`config.mk`:
```
export PLATFORM = ihp-sg13g2
export DESIGN_NAME = iir_biquad_stream
export DESIGN_NICKNAME = d
export VERILOG_FILES = /design/src/rtl/iir_pkg.sv /design/src/rtl/iir_mac.sv /design/src/rtl/iir_biquad_stream.sv
export SDC_FILE = /design/constraint.sdc
export NUM_CORES = 1
export LEC_CHECK = 0
export BUFFER_PORTS_ARGS = -buffer_cell sg13g2_buf_2
export CORE_ASPECT_RATIO = 0.7
export CORE_MARGIN = 20
export CORE_UTILIZATION = 60
export DETAILED_ROUTE_END_ITERATION = 10
export PLACE_DENSITY = 0.81
export SYNTH_ARGS = -nofsm -noshare
export SYNTH_HDL_FRONTEND = slang
export SYNTH_HIERARCHICAL = 1
export SYNTH_SLANG_ARGS = --single-unit
export TNS_END_PERCENT = 10
```
`constraint.sdc`:
```
create_clock -name clk -period 15.3 [get_ports clk]
set_input_delay 1.53 -clock clk [delete_from_list [all_inputs] [get_ports clk]]
set_output_delay 1.53 -clock clk [all_outputs]
set_load 0.1 [all_outputs]
```
`src/rtl/iir_pkg.sv`:
```
// Shared constants and FSM state type for the time-multiplexed biquad.
package iir_pkg;

    localparam int DEF_DATA_W  = 16;
    localparam int DEF_COEF_W  = 16;
    localparam int DEF_ACC_W   = 40;
    localparam int FRAC_BITS   = 14;
    localparam int ROUND_CONST = 1 << (FRAC_BITS - 1);

    // Coefficient register indices double as the MAC tap sequence
    localparam logic [2:0] IDX_B0 = 3'd0;
    localparam logic [2:0] IDX_B1 = 3'd1;
    localparam logic [2:0] IDX_B2 = 3'd2;
    localparam logic [2:0] IDX_A1 = 3'd3;
    localparam logic [2:0] IDX_A2 = 3'd4;

    typedef enum logic [1:0] {
        ST_IDLE,
        ST_MAC,
        ST_RND,
        ST_OUT
    } state_t;

endpackage

```
`src/rtl/iir_mac.sv`:
```
// Signed coefficient x sample multiplier feeding an add/subtract accumulator.
module iir_mac #(
    parameter int COEF_W = 16,
    parameter int DATA_W = 16,
    parameter int ACC_W  = 40
) (
    input  logic                     clk,
    input  logic                     rst,
    input  logic                     clear,
    input  logic                     en,
    input  logic                     sub,
    input  logic signed [COEF_W-1:0] coef,
    input  logic signed [DATA_W-1:0] sample,
    output logic signed [ACC_W-1:0]  acc
);

    localparam int PROD_W = COEF_W + DATA_W;

    logic signed [PROD_W-1:0] product;
    logic signed [ACC_W-1:0]  product_ext;

    assign product     = coef * sample;
    assign product_ext = {{(ACC_W - PROD_W){product[PROD_W-1]}}, product};

    always_ff @(posedge clk or negedge rst) begin
        if (!rst) begin
            acc <= '0;
        end else if (clear) begin
            acc <= '0;
        end else if (en) begin
            acc <= sub ? (acc - product_ext) : (acc + product_ext);
        end
    end

endmodule

```
`src/rtl/iir_biquad_stream.sv`:
```
// Direct Form I biquad over valid/ready streams using one shared multiplier.
// Define IIR_SAT_EN to saturate the output; otherwise it wraps to DATA_W bits.
module iir_biquad_stream
    import iir_pkg::*;
#(
    parameter int DATA_W = DEF_DATA_W,
    parameter int COEF_W = DEF_COEF_W,
    parameter int ACC_W  = DEF_ACC_W
) (
    input  logic                     clk,
    input  logic                     rst,
    input  logic                     s_valid,
    output logic                     s_ready,
    input  logic signed [DATA_W-1:0] s_data,
    output logic                     m_valid,
    input  logic                     m_ready,
    output logic signed [DATA_W-1:0] m_data,
    input  logic                     coef_we,
    input  logic [2:0]               coef_addr,
    input  logic signed [COEF_W-1:0] coef_data,
    output logic                     coef_busy
);

    localparam logic signed [ACC_W-1:0] ROUND_K = ACC_W'(ROUND_CONST);
    localparam logic signed [ACC_W-1:0] SAT_MAX =
        {{(ACC_W - DATA_W + 1){1'b0}}, {(DATA_W - 1){1'b1}}};
    localparam logic signed [ACC_W-1:0] SAT_MIN =
        {{(ACC_W - DATA_W + 1){1'b1}}, {(DATA_W - 1){1'b0}}};

    state_t state;
    logic [2:0] tap;

    logic signed [COEF_W-1:0] b0, b1, b2, a1, a2;
    logic signed [DATA_W-1:0] x0, x1, x2, y1, y2;

    logic signed [COEF_W-1:0] mac_coef;
    logic signed [DATA_W-1:0] mac_sample;
    logic                     mac_sub;
    logic                     mac_clear;
    logic                     mac_en;
    logic signed [ACC_W-1:0]  acc;

    logic signed [ACC_W-1:0]  rounded;
    logic signed [ACC_W-1:0]  shifted;
    logic signed [DATA_W-1:0] result;

    assign s_ready   = (state == ST_IDLE);
    assign coef_busy = (state != ST_IDLE);
    assign mac_clear = (state == ST_IDLE) && s_valid;
    assign mac_en    = (state == ST_MAC);

    // Feedback taps are subtracted, so the a-terms drive the MAC in subtract mode
    always_comb begin
        mac_coef   = '0;
        mac_sample = '0;
        mac_sub    = 1'b0;
        case (tap)
            IDX_B0: begin mac_coef = b0; mac_sample = x0; end
            IDX_B1: begin mac_coef = b1; mac_sample = x1; end
            IDX_B2: begin mac_coef = b2; mac_sample = x2; end
            IDX_A1: begin mac_coef = a1; mac_sample = y1; mac_sub = 1'b1; end
            IDX_A2: begin mac_coef = a2; mac_sample = y2; mac_sub = 1'b1; end
            default: ;
        endcase
    end

    iir_mac #(
        .COEF_W (COEF_W),
        .DATA_W (DATA_W),
        .ACC_W  (ACC_W)
    ) u_mac (
        .clk    (clk),
        .rst    (rst),
        .clear  (mac_clear),
        .en     (mac_en),
        .sub    (mac_sub),
        .coef   (mac_coef),
        .sample (mac_sample),
        .acc    (acc)
    );

    always_comb begin
        rounded = acc + ROUND_K;
        shifted = rounded >>> FRAC_BITS;
`ifdef IIR_SAT_EN
        if (shifted > SAT_MAX) begin
            result = SAT_MAX[DATA_W-1:0];
        end else if (shifted < SAT_MIN) begin
            result = SAT_MIN[DATA_W-1:0];
        end else begin
            result = shifted[DATA_W-1:0];
        end
`else
        result = shifted[DATA_W-1:0];
`endif
    end

`ifndef IIR_SAT_EN
    logic unused_hi;
    assign unused_hi = ^{shifted[ACC_W-1:DATA_W], SAT_MAX, SAT_MIN};
`endif

    always_ff @(posedge clk or negedge rst) begin
        if (!rst) begin
            state   <= ST_IDLE;
            tap     <= '0;
            b0      <= '0;
            b1      <= '0;
            b2      <= '0;
            a1      <= '0;
            a2      <= '0;
            x0      <= '0;
            x1      <= '0;
            x2      <= '0;
            y1      <= '0;
            y2      <= '0;
            m_valid <= 1'b0;
            m_data  <= '0;
        end else begin
            // A write in the accepting cycle lands before the first MAC tap reads it
            if (coef_we && state == ST_IDLE) begin
                case (coef_addr)
                    IDX_B0:  b0 <= coef_data;
                    IDX_B1:  b1 <= coef_data;
                    IDX_B2:  b2 <= coef_data;
                    IDX_A1:  a1 <= coef_data;
                    IDX_A2:  a2 <= coef_data;
                    default: ;
                endcase
            end

            case (state)
                ST_IDLE: begin
                    if (s_valid) begin
                        x0    <= s_data;
                        tap   <= '0;
                        state <= ST_MAC;
                    end
                end
                ST_MAC: begin
                    if (tap == IDX_A2) begin
                        state <= ST_RND;
                    end else begin
                        tap <= tap + 3'd1;
                    end
                end
                ST_RND: begin
                    m_data  <= result;
                    m_valid <= 1'b1;
                    x2      <= x1;
                    x1      <= x0;
                    y2      <= y1;
                    y1      <= result;
                    state   <= ST_OUT;
                end
                ST_OUT: begin
                    if (m_ready) begin
                        m_valid <= 1'b0;
                        state   <= ST_IDLE;
                    end
                end
                default: state <= ST_IDLE;
            endcase
        end
    end

endmodule

```
**After elaboration in Yosys (flattened, before gate mapping)**

Cells that the tools add are included.

- Mux-type cells: 15
- $lt $le $gt $ge: 0
- Reductions and logical operators: 19
- Eq/ne operators: 15
- Divide/modulo/power cells: 0
- $mul: 1
- Bitwise gates (word level): 0
- Add/sub/neg operators: 4
- Shift operators: 0

Operators by type and width:

| kind | number |
|---|---|
| $pmux 16 s5 | 2 |
| $mux 40 | 3 |
| $add 40x32->40 | 1 |
| $sub 40x32->40 | 1 |
| $mul 16x16->32 | 1 |
| $add 30x15->30 const B | 1 |
| $reduce_and 2->1 | 7 |
| $eq 3x2->1 const B | 4 |
| $pmux 2 s4 | 1 |
| $reduce_bool 2->1 | 4 |
| $eq 3x1->1 const B | 2 |
| $eq 3x3->1 const B | 2 |
| $logic_not 3->1 | 2 |
| $mux 2 | 3 |
| $mux 3 | 2 |
| $ne 2x2->1 const B | 3 |
| $pmux 3 s2 | 1 |
| $reduce_and 3->1 | 2 |
| $eq 2x2->1 const B | 2 |
| $add 3x1->3 const B | 1 |
| $eq 2x1->1 const B | 1 |
| $logic_and 1x1->1 | 2 |
| $logic_not 2->1 | 1 |
| $mux 1 | 2 |
| 3 further kinds | 3 |

- Memories kept: 0
- Input port bits: 40
- Flip-flop bits (word level): 206
- Memory bits (read-only): 0
- Latch bits: 0
- Logic and storage cells: 68
- Output and inout bits: 19
- RAM bits: 0

**Logic depth before layout (Yosys ltp)**

Gate-level depths: netlist of the first run.

- Word-level depth: 7
- Depth in mapped cells: 52
- Depth with buffers taken out: 37

**Cells and area by module**

The synthesis of the first run kept the hierarchy.

Modules (own cells, without submodules):

| module | cells an instance | seq. area each (um2) | instances | area an instance (um2) |
|---|---|---|---|---|
| iir_mac | 3287 | 1959.6 | 1 | 35080.0 |
| iir_biquad_stream | 645 | 8132.1 | 1 | 14497.0 |

**Worst setup path before layout of the first run**

No wires, ideal clock.

- Kind: reg-to-reg
- Start point: reg tap[1]
- End point: reg u_mac.acc[36]
- Data arrival time: 5.832 ns
- Buffers on the path: 13
- Clock period less this slack: 5.960 ns
- Stages on the path, launching flop included: 50
- Data required time: 15.172 ns
- Setup slack: 9.340 ns
- Setup time: 0.128 ns
- Cell sequence: dfrbpq_1 buf_4 buf_2 buf_2 mux2_1 nand2_1 o21ai_1 buf_8 nand2_1 xor2_1 xor2_1 a221oi_1 or2_1 buf_1 o21ai_1 buf_1 a221oi_1 xor2_1 (+14 left out) nor3_2 buf_8 nand3b_1 buf_4 nor2_2 buf_8 or3_1 nand3_1 xnor2_1 and2_1 a21o_2 a21o_2 a21oi_2 o21ai_1 a21o_1 or4_1 a21o_1 a21oi_1

- Cells in the longest elaborated chain, start to end: 7
- Elaborated cells on any way between the ends: 15
- Classes of those cells: add/sub (2); mul (1); eq/ne (4); mux (6); reduce/logical (2)

Ends and longest elaborated chain:

| item | line | text |
|---|---|---|
| from (decl) | iir_biquad_stream.sv:31 | `logic [2:0] tap;` |
| from (signal assigned) | iir_biquad_stream.sv:144 | `tap <= tap + 3'd1;` |
| $eq 3x3->1, or another cell as far along | iir_biquad_stream.sv:57 | `case (tap)` |
| $pmux 16 s5 * | iir_biquad_stream.sv:57 |  |
| net mac_sample[6] | iir_biquad_stream.sv:37 | `logic signed [DATA_W-1:0] mac_sample;` |
| $mul 16x16->32 * | iir_mac.sv:22 | `assign product = coef * sample;` |
| $add 40x32->40 / $sub 40x32->40 (equally long branches) | iir_mac.sv:31 | `acc <= sub ? (acc - product_ext) : (acc + product_ext);` |
| $mux 40 * | iir_mac.sv:31 |  |
| $mux 40 * | iir_mac.sv:30 | `end else if (en) begin` |
| $mux 40 * | iir_mac.sv:28 | `end else if (clear) begin` |
| to (signal assigned) | iir_mac.sv:31 |  |
| to (decl) | iir_mac.sv:14 | `output logic signed [ACC_W-1:0] acc` |

The timed path passes the listed nets; every way through them passes the cells marked *. The select of a mux whose other input is x is not followed.
A chain may end at the register's enable or synchronous reset.

**Worst setup path in the final report of the first run**

- Start point: reg tap[1]
- End point: reg u_mac.acc[29]

The elaborated chain is that of the path after synthesis.

==> results.sh, run 1 <==
export IMPL_outcome="finished, violations left"
export IMPL_violations="max-fanout violations"
export IMPL_syn_area_mm2=0.0473
export IMPL_end_kind="register"
export IMPL_final_nets=3774
export IMPL_drc_errors=0
export IMPL_fin_crit_sh_pct=53.4
export IMPL_grt_use_total_pct=12.7
export IMPL_vias=25700
export IMPL_cp_slowest_stage_delay_ps=550
export IMPL_r2r_start="tap[1]$_DFFE_PN0P_"
export IMPL_finalSetupTns_ps=0
export IMPL_r2r_cells=37
export IMPL_clk_path_buf_depth=3
export IMPL_cp_required_ps=15480
export IMPL_drv_fanout=1
export IMPL_first_iter_violations=1706
export IMPL_clk_latency_ps=310
export IMPL_crit_path_top_delay_cell="o21ai_1"
export IMPL_startpoint_type="register"
export IMPL_rsz0062_at_grt="false"
export IMPL_cts_tree="done"
export IMPL_dieArea_mm2=0.103
export IMPL_antenna_found_initial=0
export IMPL_multi_input_area_mm2=0.0333
export IMPL_fmax_mhz=122
export IMPL_regArea_mm2=0.00960
export IMPL_hold_path_depth=1
export IMPL_syn_nets=3786
export IMPL_clk_pin_slew_ps=20
export IMPL_min_path_type="register to register"
export IMPL_hold_worst_slack_ps=314
export IMPL_critPathMaxFanout=8
export IMPL_worstMarginPinSlew_ps=800
export IMPL_drtPass1Iterations=5
export IMPL_ys_warn_count=4
export IMPL_cts_max_level=5
export IMPL_grt_overflow_total=0
export IMPL_initial_core_util_pct=61.2
export IMPL_post_cts_resized=0
export IMPL_gp_congestion=0.510
export IMPL_avgViaCountPerCell=6.88
export IMPL_grt_pass1_wl_mm=162
export IMPL_path_class="register to register"
export IMPL_setup_viol=0
export IMPL_die_h_um=275
export IMPL_area_growth_pct=1.71
export IMPL_layout_commonest_cell="nand2_1"
export IMPL_grt_pass1_vias=25300
export IMPL_mostFrequentLayoutCells="nand2_1, xnor2_1, o21ai_1"
export IMPL_postCtsHoldBufs=0
export IMPL_dp_hpwl_mm=81.7
export IMPL_final_antenna_net_count=0
export IMPL_nWellTaps=0
export IMPL_diodes=0
export IMPL_core_mm2=0.0773
export IMPL_min_to="a2[8]$_DFFE_PN0P_"
export IMPL_dieWidth_um=376
export IMPL_root_buffer="buf_16"
export IMPL_place_ws_ps=7470
export IMPL_finClkSkew_ps=15.1
export IMPL_cp_arrival_ps=8360
export IMPL_hp_start="a2[8]$_DFFE_PN0P_"
export IMPL_wl_mm=104
export IMPL_path_common_cell="o21ai_1"
export IMPL_fin_ws_ps=7130
export IMPL_max_slew_margin_pct=68.1
export IMPL_hold_viol_final=0
export IMPL_r2r_end="u_mac/acc[29]$_DFFE_PN0P_"
export IMPL_netlist_instances=3746
export IMPL_ff2ff_setup_slack_ps=7130
export IMPL_drv_cap=0
export IMPL_wl_per_cell_um=27.9
export IMPL_drive_gt1_share_pct=3.53
export IMPL_postCtsSetupRepairBufs=0
export IMPL_drv_slew=0
export IMPL_io_pins=59
export IMPL_avgSynthCellArea_um2=12.6
export IMPL_numPortBuffers=58
export IMPL_min_period_ps=8170
export IMPL_cts_buffers=49
export IMPL_cts_sinks=196
export IMPL_grt_max_degree=17
export IMPL_rows=61
export IMPL_fill_cells=4069
[worst max-delay path: cells and delay by family, from the launching register on]
family / cells / cell delay (ps)
simple gates: 15 / 2690
compound gates: 12 / 2590
xor+xnor: 6 / 1450
buf+inv: 3 / 960
flops: 1 / 270
mux: 1 / 130
[metrics by stage]
| step | area [µm²] | util, % | cells |
|---|---|---|---|
| after floorplan | 47300 | - | 3746 |
| after global placement | 45900 | 59.4 | 3683 |
| after detailed placement | 45900 | 59.4 | 3683 |
| after CTS | 48100 | 62.3 | 3736 |
| after global routing | 48100 | 62.3 | 3736 |
| final | 48100 | 62.3 | 3736 |
[sequential cells by signal, summed over array words and instances, names as in the netlist]
| signal | cells |
|---|---|
| b0 | 16 |
| x0 | 16 |
| b2 | 16 |
| a2 | 16 |
| state | 2 |
| a1 | 16 |
| m_valid | 1 |
| x2 | 16 |
| y1 | 16 |
| y2 | 16 |
| x1 | 16 |
| b1 | 16 |
| tap | 3 |
| u_mac/acc | 30 |
[routing by layer]
layer | routed length (µm) | GRT usage, % | up-vias
Metal1 | - | - | 12800
Metal2 | 46600 | 27.7 | 12000
Metal3 | 52000 | 23.1 | 939
Metal4 | 5160 | 0.375 | 33
Metal5 | 360 | 0.0458 | -
[how the worst max path moves through the flow]
stage	startpoint	endpoint	slack [ps]
2_1_floorplan	tap[1]$_DFFE_PN0P_	u_mac/acc[29]$_DFFE_PN0P_	9770
3_3_place_gp	tap[1]$_DFFE_PN0P_	u_mac/acc[29]$_DFFE_PN0P_	7730
3_5_place_dp	tap[1]$_DFFE_PN0P_	u_mac/acc[29]$_DFFE_PN0P_	7470
4_1_cts	tap[1]$_DFFE_PN0P_	u_mac/acc[29]$_DFFE_PN0P_	7370
5_1_grt	tap[1]$_DFFE_PN0P_	u_mac/acc[29]$_DFFE_PN0P_	6420
6_report	tap[1]$_DFFE_PN0P_	u_mac/acc[29]$_DFFE_PN0P_	7130
[cell type report]
class                           count  share of cell area, %
Timing Repair Buffer              315                   4.97
Clock inverter                      4                 0.0452
Sequential cell                   196                   20.0
Inverter                          106                   1.21
Clock buffer                       49                   4.62
Multi-Input combinational cell   3066                   69.2
Power of run 1 is not shown: default switching activity piles up to over one toggle a cycle in this logic, so the estimate is an artifact.
==> run 2, diff against run 1 <==
--- a/config.mk
+++ b/config.mk
@@ -5,12 +5,13 @@
 export SDC_FILE = /design/constraint.sdc
 export NUM_CORES = 1
 export LEC_CHECK = 0
+export ABC_AREA = 1
 export BUFFER_PORTS_ARGS = -buffer_cell sg13g2_buf_2
 export CORE_ASPECT_RATIO = 0.7
 export CORE_MARGIN = 20
-export CORE_UTILIZATION = 60
+export CORE_UTILIZATION = 59
 export DETAILED_ROUTE_END_ITERATION = 10
-export PLACE_DENSITY = 0.81
+export PLACE_DENSITY = 0.83
 export SYNTH_ARGS = -nofsm -noshare
 export SYNTH_HDL_FRONTEND = slang
 export SYNTH_HIERARCHICAL = 1
==> constraint.sdc (replaced) <==
create_clock -name clk -period 7.4 [get_ports clk]
set_input_delay 0.74 -clock clk [delete_from_list [all_inputs] [get_ports clk]]
set_output_delay 0.74 -clock clk [all_outputs]
set_load 0.1 [all_outputs]
==> run 2 against run 1 <==
Against the previous run:
- routed wire length fell by 23%
- fmax rose by 26%
- final cell count fell by 5.8%
- cell area fell by 13%
- register-to-register slack got worse by 6200 ps
- hold slack got worse by 26 ps
- sequential share of layout area rose by 3.1 points
- critical path depth rose by 8
- core utilization rose by 1.4 points
- flip-flop and latch count did not move
- via count fell by 17%
- the flow still finishes with violations (max-fanout violations)
- critical path type unchanged
- synthesized area fell by 16%
==> results.sh, run 2 <==
export IMPL_initial_core_util_pct=60.5
export IMPL_gp_congestion=0.514
export IMPL_drc_errors=0
export IMPL_syn_nets=3428
export IMPL_mostFrequentLayoutCells="nand2_1, inv_1, xnor2_1"
export IMPL_finalSetupTns_ps=0
export IMPL_drt_metal2_wl_mm=37.7
export IMPL_end_kind="register"
export IMPL_startpoint_type="register"
export IMPL_final_nets=3556
export IMPL_drv_slew=0
export IMPL_drtPass1Iterations=6
export IMPL_syn_area_mm2=0.0396
export IMPL_wl_per_cell_um=22.8
export IMPL_grt_max_degree=17
export IMPL_die_h_um=257
export IMPL_max_slew_margin_pct=76.3
export IMPL_instances_no_fill=3518
export IMPL_nWellTaps=0
export IMPL_root_buffer="buf_16"
export IMPL_grt_overflow_total=0
export IMPL_drive_gt1_share_pct=7.36
export IMPL_avgSynthCellArea_um2=11.7
export IMPL_finClkSkew_ps=12.2
export IMPL_min_path_type="register to register"
export IMPL_cts_tree="done"
export IMPL_postCtsSetupRepairBufs=0
export IMPL_hp_start="b0[2]$_DFFE_PN0P_"
export IMPL_max_flop_register="u_mac/acc"
export IMPL_vias=21300
export IMPL_dr_wl_metal3_mm=39.0
export IMPL_grt_pass1_wl_mm=128
export IMPL_ys_warn_count=4
export IMPL_clk_pin_slew_ps=20
export IMPL_critPathMaxFanout=8
export IMPL_path_common_cell="nand2_1"
export IMPL_fill_cells=3436
export IMPL_worstMarginPinSlew_ps=594
export IMPL_grt_pass1_vias=21100
export IMPL_drv_fanout=1
export IMPL_io_pins=59
export IMPL_cts_buffers=49
export IMPL_rsz0062_at_grt="false"
export IMPL_grt_use_total_pct=11.5
export IMPL_dieArea_mm2=0.0897
export IMPL_crit_path_top_delay_cell="nor3_1"
export IMPL_hold_viol_final=0
export IMPL_largest_reg_flops=30
export IMPL_postCtsHoldBufs=0
export IMPL_netlist_instances=3388
export IMPL_clk_path_buf_depth=3
export IMPL_area_growth_pct=5.42
export IMPL_drv_cap=0
export IMPL_violations="max-fanout violations"
export IMPL_outcome="finished, violations left"
export IMPL_wl_mm=80.1
export IMPL_setup_viol=0
export IMPL_first_iter_violations=1127
export IMPL_cp_required_ps=7570
export IMPL_path_class="register to register"
export IMPL_numPortBuffers=58
export IMPL_final_antenna_net_count=0
export IMPL_dp_hpwl_mm=64.9
export IMPL_cts_max_level=5
export IMPL_min_period_ps=6480
export IMPL_avgViaCountPerCell=6.06
export IMPL_multi_input_area_mm2=0.0260
export IMPL_fmax_mhz=154
export IMPL_core_mm2=0.0654
export IMPL_cp_arrival_ps=6650
export IMPL_regArea_mm2=0.00960
export IMPL_layout_commonest_cell="nand2_1"
export IMPL_rows=56
export IMPL_fin_crit_sh_pct=87.6
export IMPL_post_cts_resized=0
export IMPL_wl_metal4_mm=3.36
export IMPL_cts_sinks=196
export IMPL_r2r_start="tap[0]$_DFFE_PN0P_"
export IMPL_dieWidth_um=350
export IMPL_dp_cells=3465
export IMPL_cp_slowest_stage_delay_ps=360
export IMPL_antenna_found_initial=0
export IMPL_crit_start="tap[0]$_DFFE_PN0P_"
export IMPL_clk_latency_ps=300
export IMPL_diodes=0
==> run 2: through the flow <==
step | hold WS, ps | cell area (µm²) | setup WS, ps | util (%)
floorplan | 268 | 39600 | 2690 | -
global placement | 278 | 39500 | 1300 | 60.3
detailed placement | 281 | 39500 | 1140 | 60.3
CTS | 289 | 41700 | 1090 | 63.7
global route | 301 | 41700 | 350 | 63.7
finish | 288 | 41700 | 918 | 63.7
==> run 2: layout make-up <==
class                           count  share of cell area [%]
Multi-Input combinational cell   2661                    62.3
Inverter                          375                    5.00
Sequential cell                   196                    23.0
Clock buffer                       49                    5.33
Clock inverter                      4                  0.0522
Timing Repair Buffer              233                    4.31
==> run 2: final timing paths <==
| kind | to | slack (ps) | cells past startpoint |
|---|---|---|---|
| min in group asynchronous | x0[12]$_DFFE_PN0P_ | 660 | 1 |
| worst max register to register | u_mac/acc[29]$_DFFE_PN0P_ | 920 | 45 |
| worst min register to register | b0[2]$_DFFE_PN0P_ | 290 | 2 |
| worst max-delay path | u_mac/acc[29]$_DFFE_PN0P_ | 920 | 45 |
| worst min-delay path | b0[2]$_DFFE_PN0P_ | 290 | 2 |
| max in group asynchronous | y1[0]$_DFFE_PN0P_ | 5130 | 8 |
==> run 2: routing by layer <==
layer   GRT usage (%)  up-vias  part of all wire (%)
Metal5              0        -                 0.079
Metal4          0.339       15                   4.2
Metal3           20.6      574                    49
Metal2           25.6     9666                    47
Metal1              -    11100                     -
==> run 2: critical path: cells and delay by family, from the launching register on <==
family / cells / cell delay, ps
AOI/OAI and AO/OA: 9 / 930
DFF: 1 / 210
xor gates and xnor gates: 12 / 2210
and+or+nand+nor: 17 / 1800
buffers and inverters: 7 / 1210
Power of run 2 is left out for the same reason.
==> run 3, diff against run 2 <==
--- a/config.mk
+++ b/config.mk
@@ -11,6 +11,7 @@
 export CORE_MARGIN = 20
 export CORE_UTILIZATION = 59
 export DETAILED_ROUTE_END_ITERATION = 10
+export MAX_ROUTING_LAYER = Metal4
 export PLACE_DENSITY = 0.83
 export SYNTH_ARGS = -nofsm -noshare
 export SYNTH_HDL_FRONTEND = slang
==> run 3 against run 2 <==
Against the previous run:
- critical endpoint unchanged
- non-clock buffer count unchanged
- sequential share of layout area did not move
- cell area unchanged
- the run still ends with max-fanout violations unresolved
- critical path depth unchanged
- die area did not move
- routed wire length about the same
- clock skew about the same
- count of clock-buffer cells in the layout unchanged
- first-iteration DRC count shrank 1.1%
- flip-flop and latch count unchanged
- fmax shrank 0.41%
- via count increased by 0.31%
==> results.sh, run 3 (synthesized netlist as in run 2, its figures left out) <==
export IMPL_max_flop_register="u_mac/acc"
export IMPL_drc_errors=0
export IMPL_r2r_end="u_mac/acc[29]$_DFFE_PN0P_"
export IMPL_grt_pass1_vias=21300
export IMPL_min_path_type="register to register"
export IMPL_cts_max_level=5
export IMPL_dieArea_mm2=0.0897
export IMPL_drv_slew=0
export IMPL_diodes=0
export IMPL_wl_mm=80.0
export IMPL_dp_cells=3465
export IMPL_startpoint_type="register"
export IMPL_final_nets=3556
export IMPL_post_cts_resized=0
export IMPL_area_growth_pct=5.42
export IMPL_layout_commonest_cell="nand2_1"
export IMPL_r2r_cells=45
export IMPL_ff2ff_setup_slack_ps=890
export IMPL_postCtsSetupRepairBufs=0
export IMPL_crit_path_top_delay_cell="nor3_1"
export IMPL_outcome="finished, violations left"
export IMPL_drv_cap=0
export IMPL_path_class="register to register"
export IMPL_hold_viol_final=0
export IMPL_grt_use_total_pct=16.0
export IMPL_nWellTaps=0
export IMPL_core_mm2=0.0654
export IMPL_fmax_mhz=154
export IMPL_cts_buffers=49
export IMPL_min_to="b0[2]$_DFFE_PN0P_"
export IMPL_finClkSkew_ps=12.3
export IMPL_finalSetupTns_ps=0
export IMPL_grt_overflow_total=0
export IMPL_postCtsHoldBufs=0
export IMPL_first_iter_violations=1115
export IMPL_clk_pin_slew_ps=20
export IMPL_cp_arrival_ps=6680
export IMPL_violations="max-fanout violations"
export IMPL_mostFrequentLayoutCells="nand2_1, inv_1, xnor2_1"
export IMPL_place_area_mm2=0.0395
export IMPL_grt_max_degree=17
export IMPL_hp_start="b0[2]$_DFFE_PN0P_"
export IMPL_avgViaCountPerCell=6.08
export IMPL_path_common_cell="nand2_1"
export IMPL_grt_use_metal4_pct=0.358
export IMPL_initial_core_util_pct=60.5
export IMPL_numPortBuffers=58
export IMPL_hold_path_depth=2
export IMPL_clk_latency_ps=300
export IMPL_metal2_usage_pct=25.5
export IMPL_drtPass1Iterations=4
export IMPL_grt_busiest_layer="Metal2"
export IMPL_r2r_start="tap[0]$_DFFE_PN0P_"
export IMPL_cp_required_ps=7570
export IMPL_clk_path_buf_depth=3
export IMPL_rows=56
export IMPL_gp_congestion=0.636
export IMPL_dp_hpwl_mm=64.9
export IMPL_worstMarginPinSlew_ps=592
export IMPL_stdcell_area_mm2=0.0417
export IMPL_max_slew_margin_pct=76.4
export IMPL_dieWidth_um=350
export IMPL_cts_sinks=196
export IMPL_wl_per_cell_um=22.7
export IMPL_antenna_found_initial=0
export IMPL_cts_tree="done"
export IMPL_final_util_pct=63.7
export IMPL_critPathMaxFanout=8
export IMPL_min_period_ps=6510
export IMPL_drive_gt1_share_pct=7.36
export IMPL_setup_viol=0
export IMPL_root_buffer="buf_16"
export IMPL_fin_crit_sh_pct=88.0
export IMPL_io_pins=59
export IMPL_drv_fanout=1
export IMPL_vias=21400
export IMPL_final_antenna_net_count=0
export IMPL_largest_reg_flops=30
export IMPL_grt_pass1_wl_mm=128
export IMPL_instances_no_fill=3518
export IMPL_rsz0062_at_grt="false"
export IMPL_end_kind="register"
export IMPL_cp_slowest_stage_delay_ps=350
export IMPL_metal3_usage_pct=20.7
export IMPL_die_h_um=257
-- run 3: cell counts in the layout (fill, tap and decap cells not counted) --
Identical to the previous run, type by type.
-- run 3: worst max path at each step --
stage / slack, ps / startpoint / cells past startpoint / endpoint
detailed placement: 1140 / tap[2]$_DFFE_PN0P_ / 53 / u_mac/acc[29]$_DFFE_PN0P_
floorplan: 2690 / tap[2]$_DFFE_PN0P_ / 58 / u_mac/acc[29]$_DFFE_PN0P_
global placement: 1300 / tap[2]$_DFFE_PN0P_ / 45 / u_mac/acc[29]$_DFFE_PN0P_
finish: 890 / tap[0]$_DFFE_PN0P_ / 45 / u_mac/acc[29]$_DFFE_PN0P_
global route: 360 / tap[2]$_DFFE_PN0P_ / 49 / u_mac/acc[29]$_DFFE_PN0P_
CTS: 1090 / tap[0]$_DFFE_PN0P_ / 54 / u_mac/acc[29]$_DFFE_PN0P_
-- run 3: worst max-delay path, delay by kind of cell (launching register included) --
family                    cells  cell delay, ps
xor gates and xnor gates     12            2260
and+or+nand+nor              19            1960
buffers and inverters         7            1200
AOI/OAI and AO/OA             7             750
DFF                           1             210
-- run 3: per-stage QoR --
step / hold slack (ps) / setup slack, ps
finish: 288 / 891
global route: 301 / 357
CTS: 289 / 1090
detailed placement: 281 / 1140
global placement: 278 / 1300
floorplan: 268 / 2690
-- run 3: routing by layer --
metal | routed length, µm | up-vias
Metal1 | - | 11100
Metal2 | 37300 | 9723
Metal3 | 39100 | 600
Metal4 | 3650 | 0
Metal5 | 0 | -
-- run 3: layout make-up --
| class | instances | area, µm² |
|---|---|---|
| multi-input combinational | 2661 | 26000 |
| fill | 3436 | 23700 |
| sequential | 196 | 9600 |
| clock buffer | 49 | 2220 |
| inverter | 375 | 2090 |
| timing repair buffer | 233 | 1800 |
| clock inverter | 4 | 21.8 |
Power of run 3 is left out for the same reason.
